## config.mk

```make
export PLATFORM = asap7
export DESIGN_NAME = regfile_flags_flat
export DESIGN_NICKNAME = d
export VERILOG_FILES = /design/src/rtl/regfile_flags_if.sv /design/src/rtl/regfile_flags.sv /design/src/flat_wrapper.sv
export SDC_FILE = /design/constraint.sdc
export NUM_CORES = 1
export LEC_CHECK = 0
export BUFFER_PORTS_ARGS = -buffer_cell BUFx2_ASAP7_75t_R
export CAP_MARGIN = 20
export CORE_MARGIN = 1
export CORE_UTILIZATION = 55
export CORNER = WC
export DETAILED_ROUTE_END_ITERATION = 16
export HOLD_SLACK_MARGIN = 2.0
export PLACE_DENSITY = 0.75
export SYNTH_ARGS = -nofsm -noshare
export SYNTH_HDL_FRONTEND = slang
export SYNTH_SLANG_ARGS = --single-unit
```

## constraint.sdc

```tcl
# times in ps, capacitances in fF
create_clock -name clk -period 662 [get_ports clk]
set_input_delay 66.2 -clock clk [delete_from_list [all_inputs] [get_ports clk]]
set_output_delay 66.2 -clock clk [all_outputs]
set_load 1 [all_outputs]
```

## src/rtl/regfile_flags_if.sv

```systemverilog
// ----------------------------------------------------------------------------
// regfile_flags_if
// Purpose : Bundles the register-file and flag-register signals that pass
//           between the datapath control (master) and the register file
//           (slave). Clock and reset are not part of the bundle.
// Signals :
//   ra_addr/ra_data, rb_addr/rb_data : ALU operand read ports A and B
//   we, wr_addr, wr_data             : register write port
//   flag_we {C,Z,N}, c_in, z_in, n_in: per-flag update
//   c_flag, z_flag, n_flag           : current flags (c_flag feeds ALU cin)
//   ptr_sel, ptr_data, ptr_inc       : 16-bit register-pair pointer path
//   int_save, int_restore            : shadow flag copy for interrupts
// Handshake: there is no valid/ready flow control. Every enable (we,
//   flag_we, ptr_inc, int_save, int_restore) is a single-cycle qualifier
//   sampled on the rising clock edge; read data is always valid.
// ----------------------------------------------------------------------------
interface regfile_flags_if #(
    parameter int AW = 4
);
    logic [AW-1:0] ra_addr;
    logic [7:0]    ra_data;
    logic [AW-1:0] rb_addr;
    logic [7:0]    rb_data;
    logic          we;
    logic [AW-1:0] wr_addr;
    logic [7:0]    wr_data;
    logic [2:0]    flag_we;
    logic          c_in;
    logic          z_in;
    logic          n_in;
    logic          c_flag;
    logic          z_flag;
    logic          n_flag;
    logic [AW-2:0] ptr_sel;
    logic [15:0]   ptr_data;
    logic          ptr_inc;
    logic          int_save;
    logic          int_restore;

    modport master (
        output ra_addr, rb_addr, we, wr_addr, wr_data,
        output flag_we, c_in, z_in, n_in,
        output ptr_sel, ptr_inc, int_save, int_restore,
        input  ra_data, rb_data, c_flag, z_flag, n_flag, ptr_data
    );

    modport slave (
        input  ra_addr, rb_addr, we, wr_addr, wr_data,
        input  flag_we, c_in, z_in, n_in,
        input  ptr_sel, ptr_inc, int_save, int_restore,
        output ra_data, rb_data, c_flag, z_flag, n_flag, ptr_data
    );
endinterface

```

## src/rtl/regfile_flags.sv

```systemverilog
// ----------------------------------------------------------------------------
// regfile_flags
// Purpose : CPU register file (NREG x 8 bit) with two combinational read
//           ports, one write port, a 16-bit register-pair pointer with
//           post-increment, a {C,Z,N} status-flag register and a shadow
//           flag copy used on interrupt entry/return.
// Ports   :
//   clk_i-style scalars : clk (rising edge), rst (synchronous, active high)
//   bus                 : regfile_flags_if.slave, see interface header
// Optional feature (macro REGFILE_BYPASS_EN):
//   defined   -> write data forwarded combinationally to ra/rb/ptr bytes
//                when the address matches, and c_in forwarded to c_flag
//                when carry is being written and no restore is happening.
//   undefined -> all outputs come from registered state only.
// ----------------------------------------------------------------------------
module regfile_flags #(
    parameter int NREG = 16,
    parameter int AW   = 4
) (
    input  logic            clk,
    input  logic            rst,
    regfile_flags_if.slave  bus
);

    logic [7:0] regs_q [NREG];
    logic [7:0] regs_d [NREG];

    logic [2:0] flags_q;   // {C,Z,N}
    logic [2:0] flags_d;
    logic [2:0] shadow_q;  // {C,Z,N}
    logic [2:0] shadow_d;

    // Register pair k is {reg[2k] (high), reg[2k+1] (low)}.
    logic [AW-1:0] hi_idx;
    logic [AW-1:0] lo_idx;
    logic [15:0]   ptr_cur;
    logic [15:0]   ptr_next;
    logic          wr_in_pair;
    logic          inc_ok;
    logic [2:0]    flags_upd;

    assign hi_idx   = {bus.ptr_sel, 1'b0};
    assign lo_idx   = {bus.ptr_sel, 1'b1};
    assign ptr_cur  = {regs_q[hi_idx], regs_q[lo_idx]};
    assign ptr_next = ptr_cur + 16'd1;

    // A write that lands in the selected pair wins and suppresses the
    // increment for both bytes, so the untouched byte keeps its old value.
    assign wr_in_pair = bus.we && (bus.wr_addr[AW-1:1] == bus.ptr_sel);
    assign inc_ok     = bus.ptr_inc && !wr_in_pair;

    always_comb begin
        regs_d = regs_q;
        if (inc_ok) begin
            regs_d[hi_idx] = ptr_next[15:8];
            regs_d[lo_idx] = ptr_next[7:0];
        end
        if (bus.we) begin
            regs_d[bus.wr_addr] = bus.wr_data;
        end
    end

    // Flag update: each bit independent, then restore overrides all three.
    always_comb begin
        flags_upd = flags_q;
        if (bus.flag_we[2]) flags_upd[2] = bus.c_in;
        if (bus.flag_we[1]) flags_upd[1] = bus.z_in;
        if (bus.flag_we[0]) flags_upd[0] = bus.n_in;

        flags_d  = bus.int_restore ? shadow_q : flags_upd;

        // Save captures the post-edge flags; with a simultaneous restore the
        // shadow instead takes the old flags, giving a swap.
        shadow_d = shadow_q;
        if (bus.int_save) begin
            shadow_d = bus.int_restore ? flags_q : flags_upd;
        end
    end

    always_ff @(posedge clk) begin
        if (rst) begin
            regs_q   <= '{default: '0};
            flags_q  <= 3'b000;
            shadow_q <= 3'b000;
        end else begin
            regs_q   <= regs_d;
            flags_q  <= flags_d;
            shadow_q <= shadow_d;
        end
    end

`ifdef REGFILE_BYPASS_EN
    assign bus.ra_data  = (bus.we && bus.ra_addr == bus.wr_addr) ? bus.wr_data
                                                                 : regs_q[bus.ra_addr];
    assign bus.rb_data  = (bus.we && bus.rb_addr == bus.wr_addr) ? bus.wr_data
                                                                 : regs_q[bus.rb_addr];
    assign bus.ptr_data = {(bus.we && hi_idx == bus.wr_addr) ? bus.wr_data : regs_q[hi_idx],
                           (bus.we && lo_idx == bus.wr_addr) ? bus.wr_data : regs_q[lo_idx]};
    assign bus.c_flag   = (bus.flag_we[2] && !bus.int_restore) ? bus.c_in : flags_q[2];
`else
    assign bus.ra_data  = regs_q[bus.ra_addr];
    assign bus.rb_data  = regs_q[bus.rb_addr];
    assign bus.ptr_data = ptr_cur;
    assign bus.c_flag   = flags_q[2];
`endif

    assign bus.z_flag = flags_q[1];
    assign bus.n_flag = flags_q[0];

endmodule

```

## src/flat_wrapper.sv

```systemverilog
// flat-port wrapper written by rule: the top's interface ports become plain ports
module regfile_flags_flat 
#(
    parameter int NREG = 16,
    parameter int AW   = 4
)
  (clk, rst, bus_ra_addr, bus_rb_addr, bus_we, bus_wr_addr, bus_wr_data, bus_flag_we, bus_c_in, bus_z_in, bus_n_in, bus_ptr_sel, bus_ptr_inc, bus_int_save, bus_int_restore, bus_ra_data, bus_rb_data, bus_c_flag, bus_z_flag, bus_n_flag, bus_ptr_data);
  regfile_flags_if #(.AW(AW)) bus_i ();
  input  logic clk;
  input  logic rst;
  input wire logic [$bits(bus_i.ra_addr)-1:0] bus_ra_addr;
  input wire logic [$bits(bus_i.rb_addr)-1:0] bus_rb_addr;
  input wire logic [$bits(bus_i.we)-1:0] bus_we;
  input wire logic [$bits(bus_i.wr_addr)-1:0] bus_wr_addr;
  input wire logic [$bits(bus_i.wr_data)-1:0] bus_wr_data;
  input wire logic [$bits(bus_i.flag_we)-1:0] bus_flag_we;
  input wire logic [$bits(bus_i.c_in)-1:0] bus_c_in;
  input wire logic [$bits(bus_i.z_in)-1:0] bus_z_in;
  input wire logic [$bits(bus_i.n_in)-1:0] bus_n_in;
  input wire logic [$bits(bus_i.ptr_sel)-1:0] bus_ptr_sel;
  input wire logic [$bits(bus_i.ptr_inc)-1:0] bus_ptr_inc;
  input wire logic [$bits(bus_i.int_save)-1:0] bus_int_save;
  input wire logic [$bits(bus_i.int_restore)-1:0] bus_int_restore;
  output wire logic [$bits(bus_i.ra_data)-1:0] bus_ra_data;
  output wire logic [$bits(bus_i.rb_data)-1:0] bus_rb_data;
  output wire logic [$bits(bus_i.c_flag)-1:0] bus_c_flag;
  output wire logic [$bits(bus_i.z_flag)-1:0] bus_z_flag;
  output wire logic [$bits(bus_i.n_flag)-1:0] bus_n_flag;
  output wire logic [$bits(bus_i.ptr_data)-1:0] bus_ptr_data;
  assign bus_i.ra_addr = bus_ra_addr;
  assign bus_i.rb_addr = bus_rb_addr;
  assign bus_i.we = bus_we;
  assign bus_i.wr_addr = bus_wr_addr;
  assign bus_i.wr_data = bus_wr_data;
  assign bus_i.flag_we = bus_flag_we;
  assign bus_i.c_in = bus_c_in;
  assign bus_i.z_in = bus_z_in;
  assign bus_i.n_in = bus_n_in;
  assign bus_i.ptr_sel = bus_ptr_sel;
  assign bus_i.ptr_inc = bus_ptr_inc;
  assign bus_i.int_save = bus_int_save;
  assign bus_i.int_restore = bus_int_restore;
  assign bus_ra_data = bus_i.ra_data;
  assign bus_rb_data = bus_i.rb_data;
  assign bus_c_flag = bus_i.c_flag;
  assign bus_z_flag = bus_i.z_flag;
  assign bus_n_flag = bus_i.n_flag;
  assign bus_ptr_data = bus_i.ptr_data;
  regfile_flags #(.NREG(NREG), .AW(AW)) u_core (.clk(clk), .rst(rst), .bus(bus_i));
endmodule
```

## asap7_excerpts/config.mk

```make
# Excerpt of asap7/config.mk
# A value set with ?= is a default, which the design's own settings replace.
export DONT_USE_CELLS          = *x1p*_ASAP7* *xp*_ASAP7*
export DONT_USE_CELLS          += SDF* ICG*
export IO_PLACER_H             ?= M4
export IO_PLACER_V             ?= M5
export PLACE_DENSITY ?= 0.60
export MIN_ROUTING_LAYER       ?= M2
export MIN_CLK_ROUTING_LAYER   ?= M4
export MAX_ROUTING_LAYER       ?= M7
```

## asap7_excerpts/tech.lef

```lef
# Excerpt of asap7/lef/asap7_tech_1x_201209.lef
LAYER M1
  TYPE ROUTING ;
  DIRECTION VERTICAL ;
  PITCH 0.036 ;
  WIDTH 0.018 ;
END M1
LAYER M2
  TYPE ROUTING ;
  DIRECTION HORIZONTAL ;
  WIDTH 0.018 ;
  PITCH 0.045 0.036 ;
END M2
LAYER M3
  TYPE ROUTING ;
  DIRECTION VERTICAL ;
  PITCH 0.036 ;
  WIDTH 0.018 ;
END M3
LAYER M4
  TYPE ROUTING ;
  DIRECTION HORIZONTAL ;
  PITCH 0.048 ;
  WIDTH 0.024 ;
END M4
LAYER M5
  TYPE ROUTING ;
  DIRECTION VERTICAL ;
  PITCH 0.048 ;
  WIDTH 0.024 ;
END M5
LAYER M6
  TYPE ROUTING ;
  DIRECTION HORIZONTAL ;
  PITCH 0.064 ;
  WIDTH 0.032 ;
END M6
LAYER M7
  TYPE ROUTING ;
  DIRECTION VERTICAL ;
  PITCH 0.064 ;
  WIDTH 0.032 ;
  TYPE ROUTING ;
  DIRECTION VERTICAL ;
END M7
# Excerpt of asap7/lef/asap7sc7p5t_28_R_1x_220121a.lef
SITE asap7sc7p5t
  CLASS CORE ;
  SIZE 0.054 BY 0.270 ;
END asap7sc7p5t
```

## asap7_excerpts/setRC.tcl

```tcl
# Excerpt of asap7/setRC.tcl
# Resistance in kohm and capacitance in fF, per um of wire. Final timing uses extracted values instead.
set_layer_rc -layer M2 -resistance 4.62311E-02 -capacitance 1.84542E-01
set_layer_rc -layer M3 -resistance 3.63251E-02 -capacitance 1.53955E-01
set_layer_rc -layer M4 -resistance 2.03083E-02 -capacitance 1.89434E-01
set_layer_rc -layer M5 -resistance 1.93005E-02 -capacitance 1.71593E-01
set_layer_rc -layer M6 -resistance 1.18619E-02 -capacitance 1.76146E-01
set_layer_rc -layer M7 -resistance 1.25311E-02 -capacitance 1.47030E-01
set_wire_rc -signal -resistance 3.23151E-02 -capacitance 1.73323E-01
set_wire_rc -clock -resistance 5.13971E-02 -capacitance 1.44549E-01
```

## asap7_excerpts/cells.lib

```liberty
/* Parts of the Liberty data used for synthesis and timing (excerpt, values as in the source). It
   holds, for a selection of cell families, the type with the most instances after synthesis. It
   also covers part of the worst setup path after synthesis. Some of that path's arcs have their
   delay table, with only the index points near the path's slews and loads. Where several tables fit
   an arc's edges, the slowest sets its delay; tables that set no delay on this path are left out.
   The other tables are samples, cut to their first index points. Units and nominal conditions, the
   same in each file, are given once. Everything else is left out. */
/* asap7/lib/NLDM/asap7sc7p5t_AO_RVT_SS_nldm_211120.lib.gz */
library (asap7sc7p5t_AO_RVT_SS_nldm_211120) {
  delay_model : table_lookup;
  capacitive_load_unit (1,ff);
  leakage_power_unit : "1pW";
  time_unit : "1ps";
  voltage_unit : "1V";
  nom_temperature : 100;
  nom_voltage : 0.63;
  operating_conditions (PVT_0P63V_100C) {
    process : 1;
    temperature : 100;
    voltage : 0.63;
  }
  lu_table_template (delay_template_7x7_x1) {
    variable_1 : input_net_transition;
    variable_2 : total_output_net_capacitance;
  }
  cell (AO21x1_ASAP7_75t_R) {
    area : 0.08748;
    leakage_power () {
      value : 1595.57;
    }
    pin (Y) {
      direction : output;
      function : "(A1 * A2) + (B)";
      timing () {
        related_pin : "A1";
        timing_sense : positive_unate;
        timing_type : combinational;
        cell_fall (delay_template_7x7_x1) {
          index_1 ("20, 40");
          index_2 ("0.72, 1.44");
          values ( \
            "33.9511, 38.566", \
            "39.9389, 44.5827" \
          );
        }
      }
    }
    pin (A1) {
      direction : input;
      capacitance : 0.514506;
    }
    pin (A2) {
      direction : input;
      capacitance : 0.528252;
    }
    pin (B) {
      direction : input;
      capacitance : 0.529141;
    }
  }
}
/* asap7/lib/NLDM/asap7sc7p5t_INVBUF_RVT_SS_nldm_220122.lib.gz */
library (asap7sc7p5t_INVBUF_RVT_SS_nldm_211120) {
  cell (BUFx2_ASAP7_75t_R) {
    area : 0.0729;
    leakage_power () {
      value : 1885.9;
    }
    pin (Y) {
      direction : output;
      function : "A";
    }
    pin (A) {
      direction : input;
      capacitance : 0.5065;
    }
  }
}
/* asap7/lib/NLDM/asap7sc7p5t_OA_RVT_SS_nldm_211120.lib.gz */
library (asap7sc7p5t_OA_RVT_SS_nldm_211120) {
  lu_table_template (delay_template_7x7_x1) {
    variable_1 : input_net_transition;
    variable_2 : total_output_net_capacitance;
  }
  power_lut_template (power_template_7x7_x1) {
    variable_1 : input_transition_time;
    variable_2 : total_output_net_capacitance;
  }
  cell (OA211x2_ASAP7_75t_R) {
    area : 0.11664;
    leakage_power () {
      value : 2244.72;
    }
    pin (Y) {
      direction : output;
      function : "(A1 * B * C) + (A2 * B * C)";
      timing () {
        related_pin : "B";
        timing_sense : positive_unate;
        timing_type : combinational;
        when : "(A1 * A2 * C)";
        cell_fall (delay_template_7x7_x1) {
          index_1 ("5, 10, 20");
          index_2 ("1.44, 2.88, 5.76");
          values ( \
            "52.6754, 58.8834, 68.6641", \
            "54.3689, 60.5942, 70.3764", \
            "57.5715, 63.7942, 73.5612" \
          );
        }
      }
      internal_power () {
        related_pin : "C";
        when : "(!A1 * A2 * B)";
        rise_power (power_template_7x7_x1) {
          index_1 ("5, 10, 20");
          index_2 ("1.44, 2.88, 5.76");
          values ( \
            "0.144204, 0.147983, 0.153356", \
            "0.143526, 0.147316, 0.152739", \
            "0.142332, 0.146423, 0.15177" \
          );
        }
      }
    }
    pin (A1) {
      direction : input;
      capacitance : 0.452518;
    }
    pin (A2) {
      direction : input;
      capacitance : 0.481403;
    }
    pin (B) {
      direction : input;
      capacitance : 0.364942;
    }
    pin (C) {
      direction : input;
      capacitance : 0.375156;
    }
  }
}
/* asap7/lib/NLDM/asap7sc7p5t_SEQ_RVT_SS_nldm_220123.lib */
library (asap7sc7p5t_SEQ_RVT_SS_nldm_220123) {
  power_lut_template (passive_power_template_7x1) {
    variable_1 : input_transition_time;
  }
  cell (DFFHQNx1_ASAP7_75t_R) {
    area : 0.2916;
    leakage_power () {
      value : 3148.24;
    }
    pin (QN) {
      direction : output;
      function : "IQN";
    }
    pin (CLK) {
      direction : input;
      capacitance : 0.446638;
      internal_power () {
        when : "(!D * !QN)";
        fall_power (passive_power_template_7x1) {
          index_1 ("5, 10");
          values ( \
            "0.451302, 0.449199" \
          );
        }
      }
    }
    pin (D) {
      direction : input;
      capacitance : 0.524726;
    }
    ff (IQN,IQNN) {
      clocked_on : "CLK";
      next_state : "!D";
    }
  }
}
/* asap7/lib/NLDM/asap7sc7p5t_SIMPLE_RVT_SS_nldm_211120.lib.gz */
library (asap7sc7p5t_SIMPLE_RVT_SS_nldm_211120) {
  lu_table_template (delay_template_7x7_x1) {
    variable_1 : input_net_transition;
    variable_2 : total_output_net_capacitance;
  }
  cell (AND4x1_ASAP7_75t_R) {
    area : 0.10206;
    pin (Y) {
      direction : output;
      function : "(A * B * C * D)";
      timing () {
        related_pin : "D";
        timing_sense : positive_unate;
        timing_type : combinational;
        cell_rise (delay_template_7x7_x1) {
          index_1 ("10, 20, 40");
          index_2 ("0.72, 1.44");
          values ( \
            "44.5257, 51.027", \
            "46.4281, 52.9465", \
            "49.7909, 56.275" \
          );
        }
      }
    }
    pin (A) {
      direction : input;
      capacitance : 0.553061;
    }
    pin (B) {
      direction : input;
      capacitance : 0.510941;
    }
    pin (C) {
      direction : input;
      capacitance : 0.507309;
    }
    pin (D) {
      direction : input;
      capacitance : 0.526481;
    }
  }
  cell (NAND2x1_ASAP7_75t_R) {
    area : 0.08748;
    leakage_power () {
      value : 1019.9;
    }
    pin (Y) {
      direction : output;
      function : "(!A) + (!B)";
    }
    pin (A) {
      direction : input;
      capacitance : 0.924899;
    }
    pin (B) {
      direction : input;
      capacitance : 0.924444;
    }
  }
  cell (XOR2x2_ASAP7_75t_R) {
    area : 0.16038;
    pin (Y) {
      direction : output;
      function : "(A * !B) + (!A * B)";
      timing () {
        related_pin : "B";
        timing_sense : negative_unate;
        timing_type : combinational;
        when : "A";
        cell_fall (delay_template_7x7_x1) {
          index_1 ("20, 40, 80");
          index_2 ("1.44, 2.88, 5.76");
          values ( \
            "43.2562, 47.7853, 55.5513", \
            "47.7712, 52.3028, 60.0589", \
            "54.2349, 58.7731, 66.5365" \
          );
        }
      }
    }
    pin (A) {
      direction : input;
      capacitance : 0.847255;
    }
    pin (B) {
      direction : input;
      capacitance : 0.901156;
    }
  }
}
```

; ---- The excerpt's cells in the synthesized netlist
[synth_cells_by_type]
columns = lib_cell, count, area_um2
row1 = OA211x2, 172, 20.062
row2 = AO21x1, 163, 14.259
row3 = BUFx2, 146, 10.643
row4 = DFFHQNx1, 134, 39.074
row5 = NAND2x1, 121, 10.585
row6 = AND4x1, 13, 1.327
row7 = XOR2x2, 8, 1.283
row8 = types not in the excerpt (37), 731, 72.506
row9 = total, 1488, 169.740

; ---- Slew, load and delay along the worst setup path after synthesis
; No wires, ideal clock.
[synth_path_start]
path_kind = reg2reg
launch_clk_at_ps = 0.0
[synth_arcs]
columns = lib_cell, arc, edge_in_out, input_slew_ps, fanout, output_load_fF, arc_delay_ps
row1 = DFFHQNx1, CLK->QN, rise->fall, 0.0, 4, 3.24, 90.9
row2 = AND2x2, A->Y, fall->fall, 58.3, 1, 0.53, 44.8
row3 = AO21x1, B->Y, fall->fall, 12.6, 1, 1.12, 35.8
row4 = OAI22x1, A2->Y, fall->rise, 19.8, 1, 0.82, 20.3
row5 = AOI221x1, C->Y, rise->fall, 35.6, 9, 6.19, 66.1
row6 = INVx4, A->Y, fall->rise, 132.5, 10, 5.45, 41.1
row7 = AND5x2, E->Y, rise->rise, 52.3, 4, 2.85, 72.7
row8 = AND4x1, D->Y, rise->rise, 35.9, 1, 0.90, 50.7
row9 = XOR2x2, B->Y, rise->fall, 26.4, 8, 4.10, 52.5
row10 = AO21x1, A1->Y, fall->fall, 31.8, 1, 0.36, 35.2
row11 = OA211x2, B->Y, fall->fall, 12.3, 1, 1.12, 53.7
row12 = BUFx6f, A->Y, fall->fall, 22.9, 1, 0.52, 27.0
[synth_capture]
arrival_ps = 590.8
required_time_ps = 654.1
slack_ps = 63.3

==> results by group <==
Status
  • Status: completed

Timing
  • Fmax: 1670 MHz
  • Tcrit/Tclk final: 90.5%
  • Final Hold Fails: 0
  • Worst Tran Pin Value: 273 ps
  • Final Critical Period: 599 ps
  • Final-report max-slew violation count: 0
  • Clock Skew: 8.99 ps
  • Post-route setup TNS: 0 ps
  • Slew margin rel.: 14.6%
  • Final setup viols: 0
  • RSZ-0062 raised after global routing: false

Synthesis
  • Compound-Gate Fraction of Synth Area: around two fifths
  • Post-Syn Area: 170 um^2
  • Syn_nets: 1523
  • Async S/R FF share, synth: 0%
  • Xor/xnor share of the synthesized area: 1.24%
  • Library cells used by synthesis: 44
  • Cell taking the most area after synthesis: DFFHQNx1
  • Synth Flop Type: DFFHQNx1
  • Adder-cell share of the synthesized area: 0%
  • FF+latch count, synth: 134
  • Yosys top cell area share: 23.0%
  • Syn avg cell area: 0.114 um^2
  • Register area share after synthesis: 23.0%
  • Synth top area cells: DFFHQNx1, OA211x2, AO21x1
  • Cells after synthesis: 1488
  • Largest family of logic cells by synthesized area: compound AO/OA/AOI/OAI gates
  • Yosys warning count: 1
  • Simple-gate share of the synthesized area: 24.2%

CTS
  • Clk Latency, worst-skew pair: between 100 and 150 ps
  • CTS tree: done
  • Clock transition at path regs: 26 ps
  • Post-CTS Hold Buffers: 4
  • Root Buffer: BUFx4
  • Post-CTS Setup Inserts: 0
  • Htree depth: 4
  • Clock buffer depth: 2
  • CTS Sinks: 134
  • # resized after CTS: 0
  • CTS Buf Count: 17

Worst setup path
  • RR Startpoint: u_core.regs_q[96]
  • Crit path kind: flip-flop to flip-flop
  • R2R setup slack: 63 ps
  • R2r endpoint: u_core.regs_q[9]
  • Crit end category: flip-flop
  • Critical Path End: u_core.regs_q[9]
  • FF-to-FF path depth: 11
  • Worst EP required: 779 ps
  • Worst Path Arrival: 716 ps
  • Largest fanout on the critical path: 9
  • Critical Path Start Type: flip-flop
  • CP Launch Point: u_core.regs_q[96]

Cells and area
  • Ant. Diodes: 0
  • Fill cell count: about 1600
  • Share of cells above drive strength 1: 39.1%
  • Fin cells: 1607
  • Nets@finish: 1503
  • Commonest non-fill, non-tap cell in the layout: OA211x2
  • P&R area growth vs syn: 2.96%
  • Most frequent cells in the layout: OA211x2, AO21x1, DFFHQNx1

Placement
  • PortBufs: 69
  • Placer Congestion: approximately 0.7
  • DP Cell Count: 1572
  • DP Wirelength: ~3.8 mm

Drt
  • Via count: 14800
  • Detail Route Antenna Nets: 0
  • Drt drc: 0
  • Via/cell ratio: 9.20
  • Avg WL per Cell: 3.25 um
  • Iter 0 DRT Violations: between 500 and 600
  • WL final: 5.22 mm
  • TritonRoute pass-1 iters: 6

Power
  • LEAKAGE: about 2.4 uW
  • Peak supply drop: 0.00141 V
  • Pwr per Cell Area: 3090 mW/mm^2

GRT
  • Total gr overflow: 0
  • Global-route wire length before repair: 7.51 mm
  • Global-route usage over all layers: between 10% and 20%
  • Largest net degree at the start of global routing: 81
  • Vias in the first global route: 12400

Die
  • Core Rows: 64
  • DIE AREA: 383 um^2
  • I/O Pins: 70
  • Starting density of the core: 56.1%
  • Core area: 302 um^2
  • Die X: 19.6 um
  • Die H: between 15 and 20 um

Hold path
  • Hold WC Path Type: input port to flip-flop
  • Hold depth: 3

Run
  • Maxcap violations: 0
-- critical path, stage by stage (launching register included) --
cell and delay [ps]:
DFFHQNx1 112, AND2x2 52, AO21x1 32, AO22x1 40, OR2x2 41, INVx2 16, AND5x2 71, AND3x1 62
BUFx6f 40, NAND2x1 38, AO21x1 45, OA21x2 36
-- kinds of logic (layout without fill, tap and decap cells) --
| kind of cell | after synthesis | count (layout) |
|---|---|---|
| AND/OR/NAND/NOR | 450 | 450 |
| buffers and inverters | 301 | 292 |
| XOR/XNOR | 13 | 13 |
| flip-flops | 134 | 134 |
| AO/OA/AOI/OAI | 590 | 590 |
-- metrics by stage --
| stage | worst slack (ps) | cell area [um^2] | power, uW | hold slack, ps | util, % |
|---|---|---|---|---|---|
| final | 63.1 | 175 | 540 | 20.1 | 57.8 |
| after global routing | 61.5 | 175 | 549 | 16.3 | 57.8 |
| after CTS | 75.1 | 175 | 536 | 3.50 | 57.8 |
| after detailed placement | 15.0 | 169 | 339 | 85.4 | 55.9 |
| after global placement | 18.8 | 169 | 338 | 84.7 | 55.9 |
| after floorplan | 63.3 | 170 | 318 | 60.0 | - |
-- worst min-delay path by stage --
stage / startpoint / endpoint / slack, ps
2_1_floorplan: rst / u_core.flags_q[2] / 60
3_3_place_gp: u_core.shadow_q[2] / u_core.flags_q[2] / 85
3_5_place_dp: u_core.shadow_q[2] / u_core.flags_q[2] / 85
4_1_cts: bus_int_restore / u_core.flags_q[1] / 3
5_1_grt: bus_int_save / u_core.shadow_q[0] / 16
6_report: bus_int_save / u_core.shadow_q[0] / 20
-- area by class of cell --
| type | count | area, um^2 | area share (%) |
|---|---|---|---|
| flip-flops and latches | 134 | 39.1 | 22.4 |
| repair buffers | 155 | 12.5 | 7.16 |
| clock buffers | 22 | 4.68 | 2.68 |
| well taps | 128 | 3.73 | 2.14 |
| clock inverters | 8 | 0.714 | 0.409 |
| inverters | 107 | 4.93 | 2.82 |
| multi-input cells | 1053 | 109 | 62.4 |
-- power by group --
part	total, uW	internal [uW]	leakage, uW	switching [uW]
Clock	203	121	0.109	82.0
Sequential	207	198	0.344	8.59
Combinational	129	58.9	1.98	68.3
-- flip-flops by register name (all words and copies together) (netlist names) --
register and cells:
u_core.flags_q 3, u_core.regs_q 128, u_core.shadow_q 3
-- layer usage --
layer	global-route usage (%)	wire length (um)	vias to the layer above
M6	0	10	0
M3	31.0	2390	1635
M4	7.37	986	173
M5	3.30	162	10
M2	36.6	1680	7758
M1	-	-	5215
M7	0	0	-
-- cell usage after synthesis, types with 2 or more instances --
cell type  count
AND5x2         2
INVx2          4
INVx1        101
XNOR2x2        4
XOR2x2         8
AOI221x1       2
AND5x1         3
BUFx12f        4
AO22x1         9
NAND2x1      121
DFFHQNx1     134
NAND2x2        4
OAI21x1       59
AOI22x1        2
AOI21x1       15
AND3x1        30
BUFx3         25
BUFx6f        19
AO21x1       163
AND4x1        13
OR2x2         12
NOR2x1       109
OA222x2        2
OA21x2        77
AO32x1         9
OA22x2         7
OA211x2      172
NOR2x2         2
OR3x1         54
BUFx2        146
AO222x2        3
OR4x1          7
AO221x1       55
OAI22x1       13
AND2x2        88
NAND3x2        2
Note: power is estimated with default switching activity, not from simulation.
